==> config.mk <==
export PLATFORM = asap7
export DESIGN_NAME = var_bw_mul_acc_flat
export DESIGN_NICKNAME = d
export VERILOG_FILES = /design/src/rtl/var_bw_mul_acc_pkg.sv /design/src/rtl/var_bw_mul_acc_if.sv /design/src/rtl/var_bw_mul_lane_acc.sv /design/src/rtl/var_bw_mul_acc.sv /design/src/flat_wrapper.sv
export SDC_FILE = /design/constraint.sdc
export NUM_CORES = 1
export LEC_CHECK = 0
export ABC_AREA = 1
export BUFFER_PORTS_ARGS = -buffer_cell BUFx2_ASAP7_75t_R
export CORE_MARGIN = 1.5
export CORE_UTILIZATION = 60
export CORNER = TC
export CTS_CLUSTER_DIAMETER = 15
export CTS_CLUSTER_SIZE = 30
export DETAILED_ROUTE_END_ITERATION = 12
export PLACE_DENSITY = 0.9
export SLEW_MARGIN = 10
export SYNTH_ARGS = -nofsm -noshare
export SYNTH_HDL_FRONTEND = slang
export SYNTH_SLANG_ARGS = --single-unit
==> constraint.sdc <==
# times in ps, capacitances in fF
create_clock -name clk -period 1010 [get_ports clk]
set_input_delay 202 -clock clk [delete_from_list [all_inputs] [get_ports clk]]
set_output_delay 202 -clock clk [all_outputs]
set_load 10 [all_outputs]
==> src/rtl/var_bw_mul_acc_pkg.sv <==
// var_bw_mul_pkg: shared FSM state type and product widths for the accumulator stage
package var_bw_mul_pkg;
  typedef enum logic [1:0] {IDLE, ACCUM, HOLD} state_t;
  localparam int P_W = 32;
  localparam int HALF_P_W = 16;
endpackage

==> src/rtl/var_bw_mul_acc_if.sv <==
// var_bw_mul_acc_if: product-in / result-out handshake bundle of the accumulator stage
interface var_bw_mul_acc_if #(parameter int ACC_W = 40) ();
  import var_bw_mul_pkg::*;
  logic in_valid;
  logic in_ready;
  logic in_para_mode;
  logic [P_W-1:0] in_p;
  logic in_last;
  logic out_valid;
  logic out_ready;
  logic out_para_mode;
  logic [ACC_W-1:0] out_acc;
  logic [1:0] out_ovf;
  modport master (
    output in_valid, in_para_mode, in_p, in_last, out_ready,
    input  in_ready, out_valid, out_para_mode, out_acc, out_ovf
  );
  modport slave (
    input  in_valid, in_para_mode, in_p, in_last, out_ready,
    output in_ready, out_valid, out_para_mode, out_acc, out_ovf
  );
endinterface

==> src/rtl/var_bw_mul_lane_acc.sv <==
// var_bw_mul_lane_acc: one accumulator lane with carry in/out and sticky carry-out flag
module var_bw_mul_lane_acc #(
  parameter int LW = 20
) (
  input  logic          clk,
  input  logic          rst,
  input  logic          i_load,
  input  logic          i_add,
  input  logic          i_cin,
  input  logic [LW-1:0] i_addend,
  output logic [LW-1:0] o_acc,
  output logic          o_cout,
  output logic          o_ovf
);
  logic [LW-1:0] r_acc;
  logic [LW-1:0] w_sum;
  logic          r_ovf;
  // A load adds onto zero, so it can never produce a carry of its own
  assign {o_cout, w_sum} = (i_load ? {(LW+1){1'b0}} : {1'b0, r_acc}) + {1'b0, i_addend} + (LW+1)'(i_cin);
  assign o_acc = r_acc;
  assign o_ovf = r_ovf;
  always_ff @(posedge clk or posedge rst)
    if (rst) begin
      r_acc <= '0;
      r_ovf <= 1'b0;
    end else if (i_load | i_add) begin
      r_acc <= w_sum;
      r_ovf <= (r_ovf & ~i_load) | o_cout;
    end
endmodule

==> src/rtl/var_bw_mul_acc.sv <==
// var_bw_mul_acc: batch accumulator of multiplier products, one wide lane or two 8-bit-mode lanes
module var_bw_mul_acc
  import var_bw_mul_pkg::*;
#(
  parameter int ACC_W     = 40,
  parameter int BATCH_LEN = 4,
  parameter int CNT_W     = $clog2(BATCH_LEN + 1)
) (
  input logic clk,
  input logic rst,
  var_bw_mul_acc_if.slave bus
);
  localparam int LW = ACC_W / 2;
  state_t           r_state;
  logic [CNT_W-1:0] r_cnt;
  logic             r_live;
  logic             r_mode;
  logic             w_acc;
  logic             w_load;
  logic             w_add;
  logic             w_mode;
  logic             w_close;
  logic             w_cout0;
  logic             w_cout1_unused;
  logic             w_ovf0;
  logic             w_ovf1;
  logic [ACC_W-1:0] w_wide;
  logic [LW-1:0]    w_add0;
  logic [LW-1:0]    w_add1;
  logic [LW-1:0]    w_lane0;
  logic [LW-1:0]    w_lane1;
  // r_live keeps in_ready low until the first edge after reset is released
  assign bus.in_ready      = r_live & ((r_state != HOLD) | bus.out_ready);
  assign w_acc             = bus.in_valid & bus.in_ready;
  assign w_add             = w_acc & (r_state == ACCUM);
  assign w_load            = w_acc & (r_state != ACCUM);
  assign w_mode            = w_add ? r_mode : bus.in_para_mode;
  assign w_wide            = ACC_W'(bus.in_p);
  assign w_add0            = w_mode ? LW'(bus.in_p[HALF_P_W-1:0]) : w_wide[LW-1:0];
  assign w_add1            = w_mode ? LW'(bus.in_p[P_W-1:HALF_P_W]) : w_wide[ACC_W-1:LW];
  assign w_close           = bus.in_last | (w_add ? (r_cnt == CNT_W'(BATCH_LEN - 1)) : (BATCH_LEN == 1));
  assign bus.out_valid     = r_state == HOLD;
  assign bus.out_para_mode = r_mode;
  assign bus.out_acc       = {w_lane1, w_lane0};
  assign bus.out_ovf       = {w_ovf1, w_ovf0 & r_mode};
  var_bw_mul_lane_acc #(.LW(LW)) u_lane0 (
    .clk      (clk),
    .rst      (rst),
    .i_load   (w_load),
    .i_add    (w_add),
    .i_cin    (1'b0),
    .i_addend (w_add0),
    .o_acc    (w_lane0),
    .o_cout   (w_cout0),
    .o_ovf    (w_ovf0)
  );
  // Carry crosses into the upper lane only when both lanes form one wide value
  var_bw_mul_lane_acc #(.LW(LW)) u_lane1 (
    .clk      (clk),
    .rst      (rst),
    .i_load   (w_load),
    .i_add    (w_add),
    .i_cin    (w_cout0 & ~w_mode),
    .i_addend (w_add1),
    .o_acc    (w_lane1),
    .o_cout   (w_cout1_unused),
    .o_ovf    (w_ovf1)
  );
  always_ff @(posedge clk or posedge rst)
    if (rst) begin
      r_state <= IDLE;
      r_cnt   <= '0;
      r_live  <= 1'b0;
      r_mode  <= 1'b0;
    end else begin
      r_live <= 1'b1;
      if (w_load) begin
        r_mode  <= bus.in_para_mode;
        r_cnt   <= CNT_W'(1);
        r_state <= w_close ? HOLD : ACCUM;
      end else if (w_add) begin
        r_cnt   <= r_cnt + CNT_W'(1);
        r_state <= w_close ? HOLD : ACCUM;
      end else if (r_state == HOLD && bus.out_ready) begin
        r_cnt   <= '0;
        r_state <= IDLE;
      end
    end
endmodule

==> src/flat_wrapper.sv <==
// flat-port wrapper written by rule: the top's interface ports become plain ports
module var_bw_mul_acc_flat import var_bw_mul_pkg::*;
#(
  parameter int ACC_W     = 40,
  parameter int BATCH_LEN = 4,
  parameter int CNT_W     = $clog2(BATCH_LEN + 1)
)
  (clk, rst, bus_in_valid, bus_in_para_mode, bus_in_p, bus_in_last, bus_out_ready, bus_in_ready, bus_out_valid, bus_out_para_mode, bus_out_acc, bus_out_ovf);
  var_bw_mul_acc_if #(.ACC_W(ACC_W)) bus_i ();
  input logic clk;
  input logic rst;
  input wire logic [$bits(bus_i.in_valid)-1:0] bus_in_valid;
  input wire logic [$bits(bus_i.in_para_mode)-1:0] bus_in_para_mode;
  input wire logic [$bits(bus_i.in_p)-1:0] bus_in_p;
  input wire logic [$bits(bus_i.in_last)-1:0] bus_in_last;
  input wire logic [$bits(bus_i.out_ready)-1:0] bus_out_ready;
  output wire logic [$bits(bus_i.in_ready)-1:0] bus_in_ready;
  output wire logic [$bits(bus_i.out_valid)-1:0] bus_out_valid;
  output wire logic [$bits(bus_i.out_para_mode)-1:0] bus_out_para_mode;
  output wire logic [$bits(bus_i.out_acc)-1:0] bus_out_acc;
  output wire logic [$bits(bus_i.out_ovf)-1:0] bus_out_ovf;
  assign bus_i.in_valid = bus_in_valid;
  assign bus_i.in_para_mode = bus_in_para_mode;
  assign bus_i.in_p = bus_in_p;
  assign bus_i.in_last = bus_in_last;
  assign bus_i.out_ready = bus_out_ready;
  assign bus_in_ready = bus_i.in_ready;
  assign bus_out_valid = bus_i.out_valid;
  assign bus_out_para_mode = bus_i.out_para_mode;
  assign bus_out_acc = bus_i.out_acc;
  assign bus_out_ovf = bus_i.out_ovf;
  var_bw_mul_acc #(.ACC_W(ACC_W), .BATCH_LEN(BATCH_LEN), .CNT_W(CNT_W)) u_core (.clk(clk), .rst(rst), .bus(bus_i));
endmodule
; Word level (Yosys, flattened, before mapping)
; Cells that the tools add are included.
[totals]
register_bits = 49
inputBits = 38
wordCells = 47
[classes]
n_addsub = 4
n_eq_ne = 5
n_mux = 13
bitwise = 15
reduce_logical = 2
[ops]
columns = operator, n
row1 = 2-to-1 mux 20 bit, 3
row2 = adder 21 x 20 -> 21 bit, 2
row3 = adder 21 x 1 -> 21 bit, 1
row4 = 2-to-1 mux 16 bit, 1
row5 = 2-to-1 mux 3 bit, 3
row6 = bitwise AND 1 bit, 8
row7 = 2-to-1 mux 2 bit, 4
row8 = OR 1 bit, 5
row9 = adder 3 x 1 -> 3 bit (second input constant), 1
row10 = equality test 3 x 2 -> 1 bit (second input constant), 1
row11 = nonzero test 3 bit, 1
row12 = equality test 2 x 1 -> 1 bit (second input constant), 1
row13 = equality test 2 bit (second input constant), 1
row14 = 2-to-1 mux 1 bit, 2
row15 = != test 2 x 1 -> 1 bit (second input constant), 1
row16 = != test 2 bit (second input constant), 1
row17 = inverter 1 bit, 2
row18 = logical AND 1 bit, 1

; Logic depth before layout (Yosys ltp)
; Gate-level depths: netlist (run 1).
[logic_depth]
word_depth = 11
ltp_mapped = 30
depth_no_buf = 29

; Modules after synthesis
; From an unflattened synthesis (run 1), not the netlist that was laid out.
[unflattened]
cells_unflattened = 753
area_unflattened_um2 = 85.832
[modules_own_cells]
columns = module, n_inst, cells_each, area_per_inst_um2
row1 = var_bw_mul_lane_acc at u_core.u_lane1, 1, 327, 36.858
row2 = var_bw_mul_lane_acc at u_core.u_lane0, 1, 328, 36.406
row3 = var_bw_mul_acc, 1, 98, 12.568

; Worst setup path after synthesis (run 1)
; OpenSTA, ideal clock, no wires.
[synth_timing]
kind = input to register
start = in bus_out_ready
end = reg u_core.u_lane1.r_acc[12], in the netlist u_core.u_lane1.o_acc[12]
setup_ps = 26.6
arrival_ps = 838.1
required_ps = 983.4
path_slack_ps = 145.3
path_stages = 27
cell_sequence = INVx1 AOI21x1 NAND2x2 NOR2x2 BUFx6f BUFx3 OR3x1 FAx1 NAND3x1 AOI21x1 NAND3x1 AOI21x1 OAI21x1 AOI21x1 OAI21x1 NOR2x1 FAx1 INVx1 FAx1 INVx1 OAI21x1 OAI21x1 AOI21x1 OAI21x1 AOI21x1 XOR2x2 AOI21x1
[synth_between]
elab_chain_len = 9
word_cells_on_any_way = 16
classes_between = 3 x add/sub / 5 x mux / 8 x bitwise
[synth_rtl]
columns = element, line
row1 = start: declaration, flat_wrapper.sv:16  ; input wire logic [$bits(bus_i.out_ready)-1:0] bus_out_ready;
row2 = OR 1 bit (*), var_bw_mul_acc.sv:33  ; assign bus.in_ready = r_live & ((r_state != HOLD) | bus.out_ready);
row3 = bitwise AND 1 bit (*), var_bw_mul_acc.sv:33
row4 = named net bus_in_ready, flat_wrapper.sv:17  ; output wire logic [$bits(bus_i.in_ready)-1:0] bus_in_ready;
row5 = bitwise AND 1 bit (*), var_bw_mul_acc.sv:34  ; assign w_acc = bus.in_valid & bus.in_ready;
row6 = bitwise AND 1 bit, var_bw_mul_acc.sv:35  ; assign w_add = w_acc & (r_state == ACCUM);
row7 = 2-to-1 mux 1 bit, var_bw_mul_acc.sv:37  ; assign w_mode = w_add ? r_mode : bus.in_para_mode;
row8 = 2-to-1 mux 20 bit, var_bw_mul_acc.sv:39  ; assign w_add0 = w_mode ? LW'(bus.in_p[HALF_P_W-1:0]) : w_wide[LW-1:0];
row9 = adder 21 x 20 -> 21 bit, var_bw_mul_lane_acc.sv:19  ; assign {o_cout, w_sum} = (i_load ? {(LW+1){1'b0}} : {1'b0, r_acc}) + {1'b0, i_addend} + (LW+1)'(i_cin);
row10 = bitwise AND 1 bit, var_bw_mul_acc.sv:63  ; .i_cin (w_cout0 & ~w_mode),
row11 = adder 21 x 1 -> 21 bit, var_bw_mul_lane_acc.sv:19
row12 = end signal: assignment, var_bw_mul_lane_acc.sv:27  ; r_acc <= w_sum;
row13 = end: declaration, var_bw_mul_lane_acc.sv:15  ; logic [LW-1:0] r_acc;
; Mark *: on every way through the listed nets, which the timed path passes. The rest lies on a longest branch.
; A chain may end at the register's enable or synchronous reset.

; Worst setup path in the final report (run 1)
[layout_timing]
start = in bus_in_valid
end = reg u_core.u_lane1.r_acc[12], in the netlist u_core.u_lane1.o_acc[12]
[layout_between]
elab_chain_len = 7
word_cells_on_any_way = 14
classes_between = 3 x add/sub / 5 x mux / 6 x bitwise
[layout_rtl]
columns = element, line
row1 = start: declaration, flat_wrapper.sv:12  ; input wire logic [$bits(bus_i.in_valid)-1:0] bus_in_valid;
row2 = bitwise AND 1 bit (*), var_bw_mul_acc.sv:34
row3 = bitwise AND 1 bit, var_bw_mul_acc.sv:35
row4 = 2-to-1 mux 1 bit, var_bw_mul_acc.sv:37
row5 = 2-to-1 mux 20 bit, var_bw_mul_acc.sv:39
row6 = adder 21 x 20 -> 21 bit, var_bw_mul_lane_acc.sv:19
row7 = bitwise AND 1 bit, var_bw_mul_acc.sv:63
row8 = adder 21 x 1 -> 21 bit, var_bw_mul_lane_acc.sv:19
; Every way passes the cells marked *; elsewhere a longest branch is shown, timed or not.

==> results of run 1 <==
[synthesized netlist by cell type (5+ instances only)]
| cell | instances | share of area [%] |
|---|---|---|
| OA21x2 | 14 | 1.7 |
| NAND3x1 | 13 | 2.5 |
| OR3x1 | 8 | 0.84 |
| BUFx3 | 5 | 0.53 |
| AND3x1 | 19 | 2.0 |
| AO21x1 | 64 | 6.7 |
| AND2x2 | 16 | 1.7 |
| NOR2x1 | 105 | 11 |
| AOI21x1 | 74 | 10 |
| INVx1 | 157 | 8.3 |
| BUFx2 | 12 | 1.1 |
| BUFx6f | 5 | 0.88 |
| XOR2x2 | 27 | 5.2 |
| NOR2x2 | 13 | 2.3 |
| INVx2 | 5 | 0.35 |
| NAND2x1 | 62 | 6.5 |
| OAI21x1 | 76 | 11 |
| DFFASRHQNx1 | 49 | 22 |
| NAND2x2 | 5 | 0.88 |
[area by class of cell]
cell class                 count  share of cell area [%]
tap                           86                   2.693
multi-input combinational    517                   59.41
tie                           50                   2.348
inverter                     163                   7.780
clock buffer                   7                  0.8453
timing repair buffer          86                   6.857
sequential                    49                   19.94
clock inverter                 1                  0.1252
[cells by family after synthesis]
family | synth area share (%)
AND/OR/NAND/NOR | 29.56
AO/OA/AOI/OAI | 30.12
buffers and inverters | 11.14
flip-flops | 22.32
XOR/XNOR | 5.834
adder cells (fa/ha/maj) | 0.9811
other | 0.05256
[worst max-delay path: stages]
cell and delay [ps]:
BUFx2 25, INVx1 14, NOR2x1 19, BUFx6f 51, AOI21x1 42, NOR2x2 50, AND3x1 45, INVx1 13
NAND2x1 23, INVx2 13, NAND2x1 12, INVx1 11, OAI21x1 12, AOI21x1 13, OAI21x1 18, NOR2x1 17
FAx1 37, INVx1 34, FAx1 36, INVx1 18, OAI21x1 14, OAI21x1 17, AOI21x1 27, OAI21x1 23
AOI21x1 18, XOR2x2 30, AOI21x1 12
[power by group]
| group | switching, W | internal (W) |
|---|---|---|
| logic | 0.000296 | 0.000158 |
| clock network | 0.0000207 | 0.0000149 |
| registers | 0.0000233 | 0.0000879 |
[through the flow]
step / area, sq um / hold WS (ps) / std cells / utilization, %
after CTS: 93.14 / 55.75 / 959 / 68.46
after global routing: 93.14 / 56.53 / 959 / 68.46
after floorplan: 85.37 / 54.75 / 801 / -
after detailed placement: 92.23 / 57.18 / 951 / 67.80
final: 93.14 / 55.84 / 959 / 68.46
after global placement: 92.23 / 55.89 / 951 / 67.80
[routing by layer]
metal | vias up | share of wire [%]
M7 | - | 0
M2 | 3466 | 34
M6 | 0 | 0
M1 | 2531 | -
M5 | 0 | 3.8
M3 | 391 | 53
M4 | 66 | 9.6
[worst min path at each step]
stage	start	end	slack [ps]
floorplan	u_core.u_lane0.o_acc[7]	u_core.u_lane0.o_acc[7]	55
global placement	u_core.u_lane0.o_acc[7]	u_core.u_lane0.o_acc[7]	56
detailed placement	u_core.u_lane1.o_ovf	u_core.u_lane1.o_ovf	57
CTS	u_core.u_lane0.o_acc[4]	u_core.u_lane0.o_acc[4]	56
global route	u_core.u_lane0.o_acc[4]	u_core.u_lane0.o_acc[4]	57
finish	u_core.u_lane1.o_ovf	u_core.u_lane1.o_ovf	56
[sequential cells by signal, summed over array words and instances, names as in the netlist]
signal                    flops
u_core.bus.out_para_mode      1
u_core.r_state                2
u_core.u_lane0.o_ovf          1
u_core.u_lane0.o_acc         20
u_core.u_lane1.o_ovf          1
u_core.r_cnt                  3
u_core.r_live                 1
u_core.u_lane1.o_acc         20
==> flow_summary.json, run 1 <==
{
  "status": "complete, no violations",
  "wl_microns": 1715,
  "clk_latency_ps": 62,
  "post-place-ws_ps": 114.4,
  "ys_async_sr_fraction_pct": 100.0,
  "r2r_cells": 26,
  "worst_pin_slew_ps": 218.8,
  "hp-class": "register to register",
  "grt_usage_pct": 9.827,
  "wl_m4_microns": 165,
  "cts_resized": 0,
  "port_buffers": 82,
  "n_antenna_cell": 0,
  "hold_violations": 0,
  "ctsHoldBuffers": 0,
  "ios": 83,
  "setup_slack_ps": 172.6,
  "post-route-period-util_pct": 82.91,
  "rr_startpoint": "u_core.r_state[1]",
  "multi_input_comb_area_sq_um": 55.33,
  "cp.arrival_ps": 879,
  "cp-startpoint": "bus_in_valid",
  "cts_buffers": 5,
  "yosys_most_used_dff": "DFFASRHQNx1",
  "dieHeight_microns": 14.78,
  "p_total_w": 0.0006013,
  "core-area_sq_um": 136.0,
  "overflow": 0,
  "yosysWarningCount": 1,
  "root_buffer": "BUFx4",
  "synth.distinct_cells": 34,
  "rsz0062_at_grt": "false",
  "hpwl_microns": 1407,
  "m3WireLength_microns": 904,
  "max-cap-violations": 0,
  "nets": 914,
  "initial_core_util_pct": 61.17,
  "grt_pass1_wl_microns": 2775,
  "cp.required_ps": 1052,
  "dieArea_sq_um": 218.4,
  "clockBufferDepth": 2,
  "cts_setup_buffers": 0,
  "syn-cell-area_sq_um": 83.22,
  "final_antenna_net_count": 0,
  "die_w_microns": 14.78,
  "fin_skew_ps": 4.403,
  "top_usage_layer": "M3",
  "clk_transition_reported_paths_ps": 30,
  "leakage_nw": 62.26,
  "cts_tree": "built",
  "layout_common_cells": "INVx1, NOR2x1, BUFx2",
  "drive_gt1_share_pct": 20.73,
  "start_kind": "primary input",
  "hold_path_depth": 1,
  "r2r_slack_ps": 209,
  "endpoint_kind": "register",
  "rows": 43,
  "slew_viol_final": 0,
  "ys_seq_area_share_pct": 22.32,
  "syn_area_per_cell_sq_um": 0.1107,
  "drc": 0,
  "tns_ps": 0,
  "setup_viol": 0,
  "final_common_cell": "INVx1",
  "crit_path_end": "u_core.u_lane1.o_acc[12]",
  "grt_max_degree": 67,
  "fmax_mhz": 1194,
  "ir_worst_vdd_mv": 2.283,
  "ctsHtreeMaxLevel": 2,
  "slew_headroom_pct": 31.63,
  "grt_use_m2_pct": 20.57,
  "grt_pass1_vias": 6116,
  "power.density_mw_per_mm2": 6456,
  "viasPerCell": 6.730,
  "drtPass1Iterations": 4,
  "worstSetupPathType": "primary input to register",
  "m4_usage_pct": 2.315,
  "cts_sinks": 49,
  "gr-usage-m3_pct": 21.90,
  "num_vias": 6454,
  "final.min_clock_period_ps": 837.4,
  "r2r_end": "u_core.u_lane1.o_acc[12]",
  "drt_iter0_drc": 87,
  "fillCellCount": 734,
  "m2Wirelength_microns": 580,
  "syn_inst": 752,
  "routabilityCongestion": 0.5941,
  "syn_to_final_growth_pct": 11.91,
  "wl_per_cell_microns": 1.788,
  "regArea_sq_um": 18.57,
  "ys_seq_elements": 49,
  "critPathMaxFanout": 66
}
Power figures use the tool's default switching activity.
==> inputs of run 2 (changes only) <==
--- a/config.mk
+++ b/config.mk
@@ -8,12 +8,12 @@
 export ABC_AREA = 1
 export BUFFER_PORTS_ARGS = -buffer_cell BUFx2_ASAP7_75t_R
 export CORE_MARGIN = 1.5
-export CORE_UTILIZATION = 60
+export CORE_UTILIZATION = 54
 export CORNER = TC
 export CTS_CLUSTER_DIAMETER = 15
 export CTS_CLUSTER_SIZE = 30
 export DETAILED_ROUTE_END_ITERATION = 12
-export PLACE_DENSITY = 0.9
+export PLACE_DENSITY = 0.86
 export SLEW_MARGIN = 10
 export SYNTH_ARGS = -nofsm -noshare
 export SYNTH_HDL_FRONTEND = slang
==> constraint.sdc (replaced) <==
# times in ps, capacitances in fF
create_clock -name clk -period 675 [get_ports clk]
set_input_delay 135 -clock clk [delete_from_list [all_inputs] [get_ports clk]]
set_output_delay 135 -clock clk [all_outputs]
set_load 10 [all_outputs]
==> flow_summary.json, run 2 (synthesis gave the netlist of run 1 again) <==
{
  "ios": 83,
  "stdcell_count": 1067,
  "viasPerCell": 6.402,
  "grt_max_degree": 65,
  "final_antenna_net_count": 0,
  "final.min_clock_period_ps": 651.3,
  "ctsHtreeMaxLevel": 2,
  "hold_violations": 0,
  "drt_iter0_drc": 91,
  "cts_buffers": 5,
  "status": "complete, no violations",
  "min_to": "u_core.u_lane0.o_acc[4]",
  "combPwrFrac_pct": 77.9,
  "num_vias": 6831,
  "grt_pass1_vias": 6229,
  "grt_pass1_wl_microns": 2913,
  "cts_sinks": 49,
  "dieArea_sq_um": 237.6,
  "slowest_delay_ps": 71,
  "max-cap-violations": 0,
  "ir_worst_vdd_mv": 2.191,
  "r2r_cells": 27,
  "r2r_slack_ps": 24,
  "drc": 0,
  "wl_per_cell_microns": 1.696,
  "min_from": "u_core.u_lane0.o_acc[4]",
  "setup_viol": 0,
  "r2r_end": "u_core.u_lane1.o_acc[12]",
  "cts_tree": "built",
  "clk_transition_reported_paths_ps": 32,
  "seq_power_share_pct": 16.9,
  "cp_num_buf_inv": 6,
  "drtPass1Iterations": 4,
  "fmax_mhz": 1535,
  "ctsHoldBuffers": 0,
  "drive_gt1_share_pct": 29.58,
  "slew_headroom_pct": 24.81,
  "hpwl_microns": 1487,
  "slew_viol_final": 0,
  "start_kind": "register",
  "endpoint_kind": "register",
  "nets": 1018,
  "grt_usage_pct": 9.149,
  "initial_core_util_pct": 55.39,
  "layout_common_cells": "INVx1, NOR2x1, BUFx3",
  "root_buffer": "BUFx4",
  "worstSetupPathType": "register to register",
  "hold_path_depth": 1,
  "worst_pin_slew_ps": 240.6,
  "worst_path_max_delay_cell": "DFFASRHQNx1",
  "final_common_cell": "INVx1",
  "overflow": 0,
  "clk_latency_ps": 63,
  "pwr-share-clk_pct": 5.2,
  "fin_skew_ps": 4.221,
  "cp.required_ps": 718,
  "cp.arrival_ps": 694,
  "rsz0062_at_grt": "true",
  "routabilityCongestion": 0.5869,
  "fillCellCount": 793,
  "p_total_w": 0.0009756,
  "wl_microns": 1810,
  "internal_power_w": 0.0004458,
  "n_antenna_cell": 0,
  "p_switching_w": 0.0005296,
  "syn_to_final_growth_pct": 23.70,
  "port_buffers": 82,
  "path_common_cell": "AOI21x1",
  "hp-class": "register to register",
  "rows": 45,
  "critPathMaxFanout": 8,
  "rr_startpoint": "u_core.r_state[1]",
  "clockBufferDepth": 2,
  "core-area_sq_um": 150.2,
  "leakage_nw": 76.82,
  "post-route-period-util_pct": 96.48,
  "swShare_pct": 54.29,
  "cp_top_family": "compound AO/OA/AOI/OAI gates",
  "post-place-cells": 1050,
  "dieHeight_microns": 15.41,
  "power.density_mw_per_mm2": 9476,
  "die_w_microns": 15.41
}
run 2: through the flow:
step / hold slack (ps) / util (%) / setup slack (ps) / instance area [sq um] / setup TNS [ps]
finish: 55.42 / 68.52 / 23.74 / 102.9 / 0
floorplan: 54.75 / - / -100.4 / 85.64 / -1044
global route: 57.03 / 68.52 / -6.674 / 102.9 / -15.10
CTS: 55.47 / 67.87 / 11.18 / 102.0 / 0
global placement: 56.47 / 67.18 / -31.61 / 100.9 / -221.7
detailed placement: 56.82 / 67.18 / -37.47 / 100.9 / -287.4
run 2: power by group through the flow:
stage,logic (W),registers [W],clock network (W)
final,0.000760,0.000165,0.0000508
after global routing,0.000791,0.000168,0.0000540
after CTS,0.000752,0.000165,0.0000511
after detailed placement,0.000749,0.000168,0
after global placement,0.000743,0.000167,0
after floorplan,0.000598,0.000164,0
run 2: worst max path at each step:
stage                 startpoint                       end  cells after the start
2_1_floorplan  u_core.r_state[0]  u_core.u_lane1.o_acc[12]                     28
3_3_place_gp       bus_out_ready  u_core.u_lane1.o_acc[12]                     26
3_5_place_dp       bus_out_ready  u_core.u_lane1.o_acc[12]                     26
4_1_cts        u_core.r_state[0]  u_core.u_lane1.o_acc[12]                     28
5_1_grt        u_core.r_state[1]  u_core.u_lane1.o_acc[12]                     27
6_report       u_core.r_state[1]  u_core.u_lane1.o_acc[12]                     27
run 2: layer usage:
metal	GRT usage (%)	routed length, microns
M7	0	0
M6	0	0
M5	1.967	50
M4	2.387	203
M3	18.41	892
M2	21.49	663
run 2: layout make-up:
type | instances | area (sq um) | area share [%]
inverters | 163 | 7.363 | 7.152
repair buffers | 190 | 15.72 | 15.27
multi-input cells | 517 | 55.45 | 53.86
clock buffers | 5 | 0.5103 | 0.4957
tie cells | 50 | 2.187 | 2.124
clock inverters | 3 | 0.5249 | 0.5098
flip-flops and latches | 49 | 18.57 | 18.04
well taps | 90 | 2.624 | 2.549
run 2: timing repair:
item | CTS | global route
setup buffers | 0 | 8
setup endpoints to repair | 0 | 8
gates resized for setup | 0 | 4
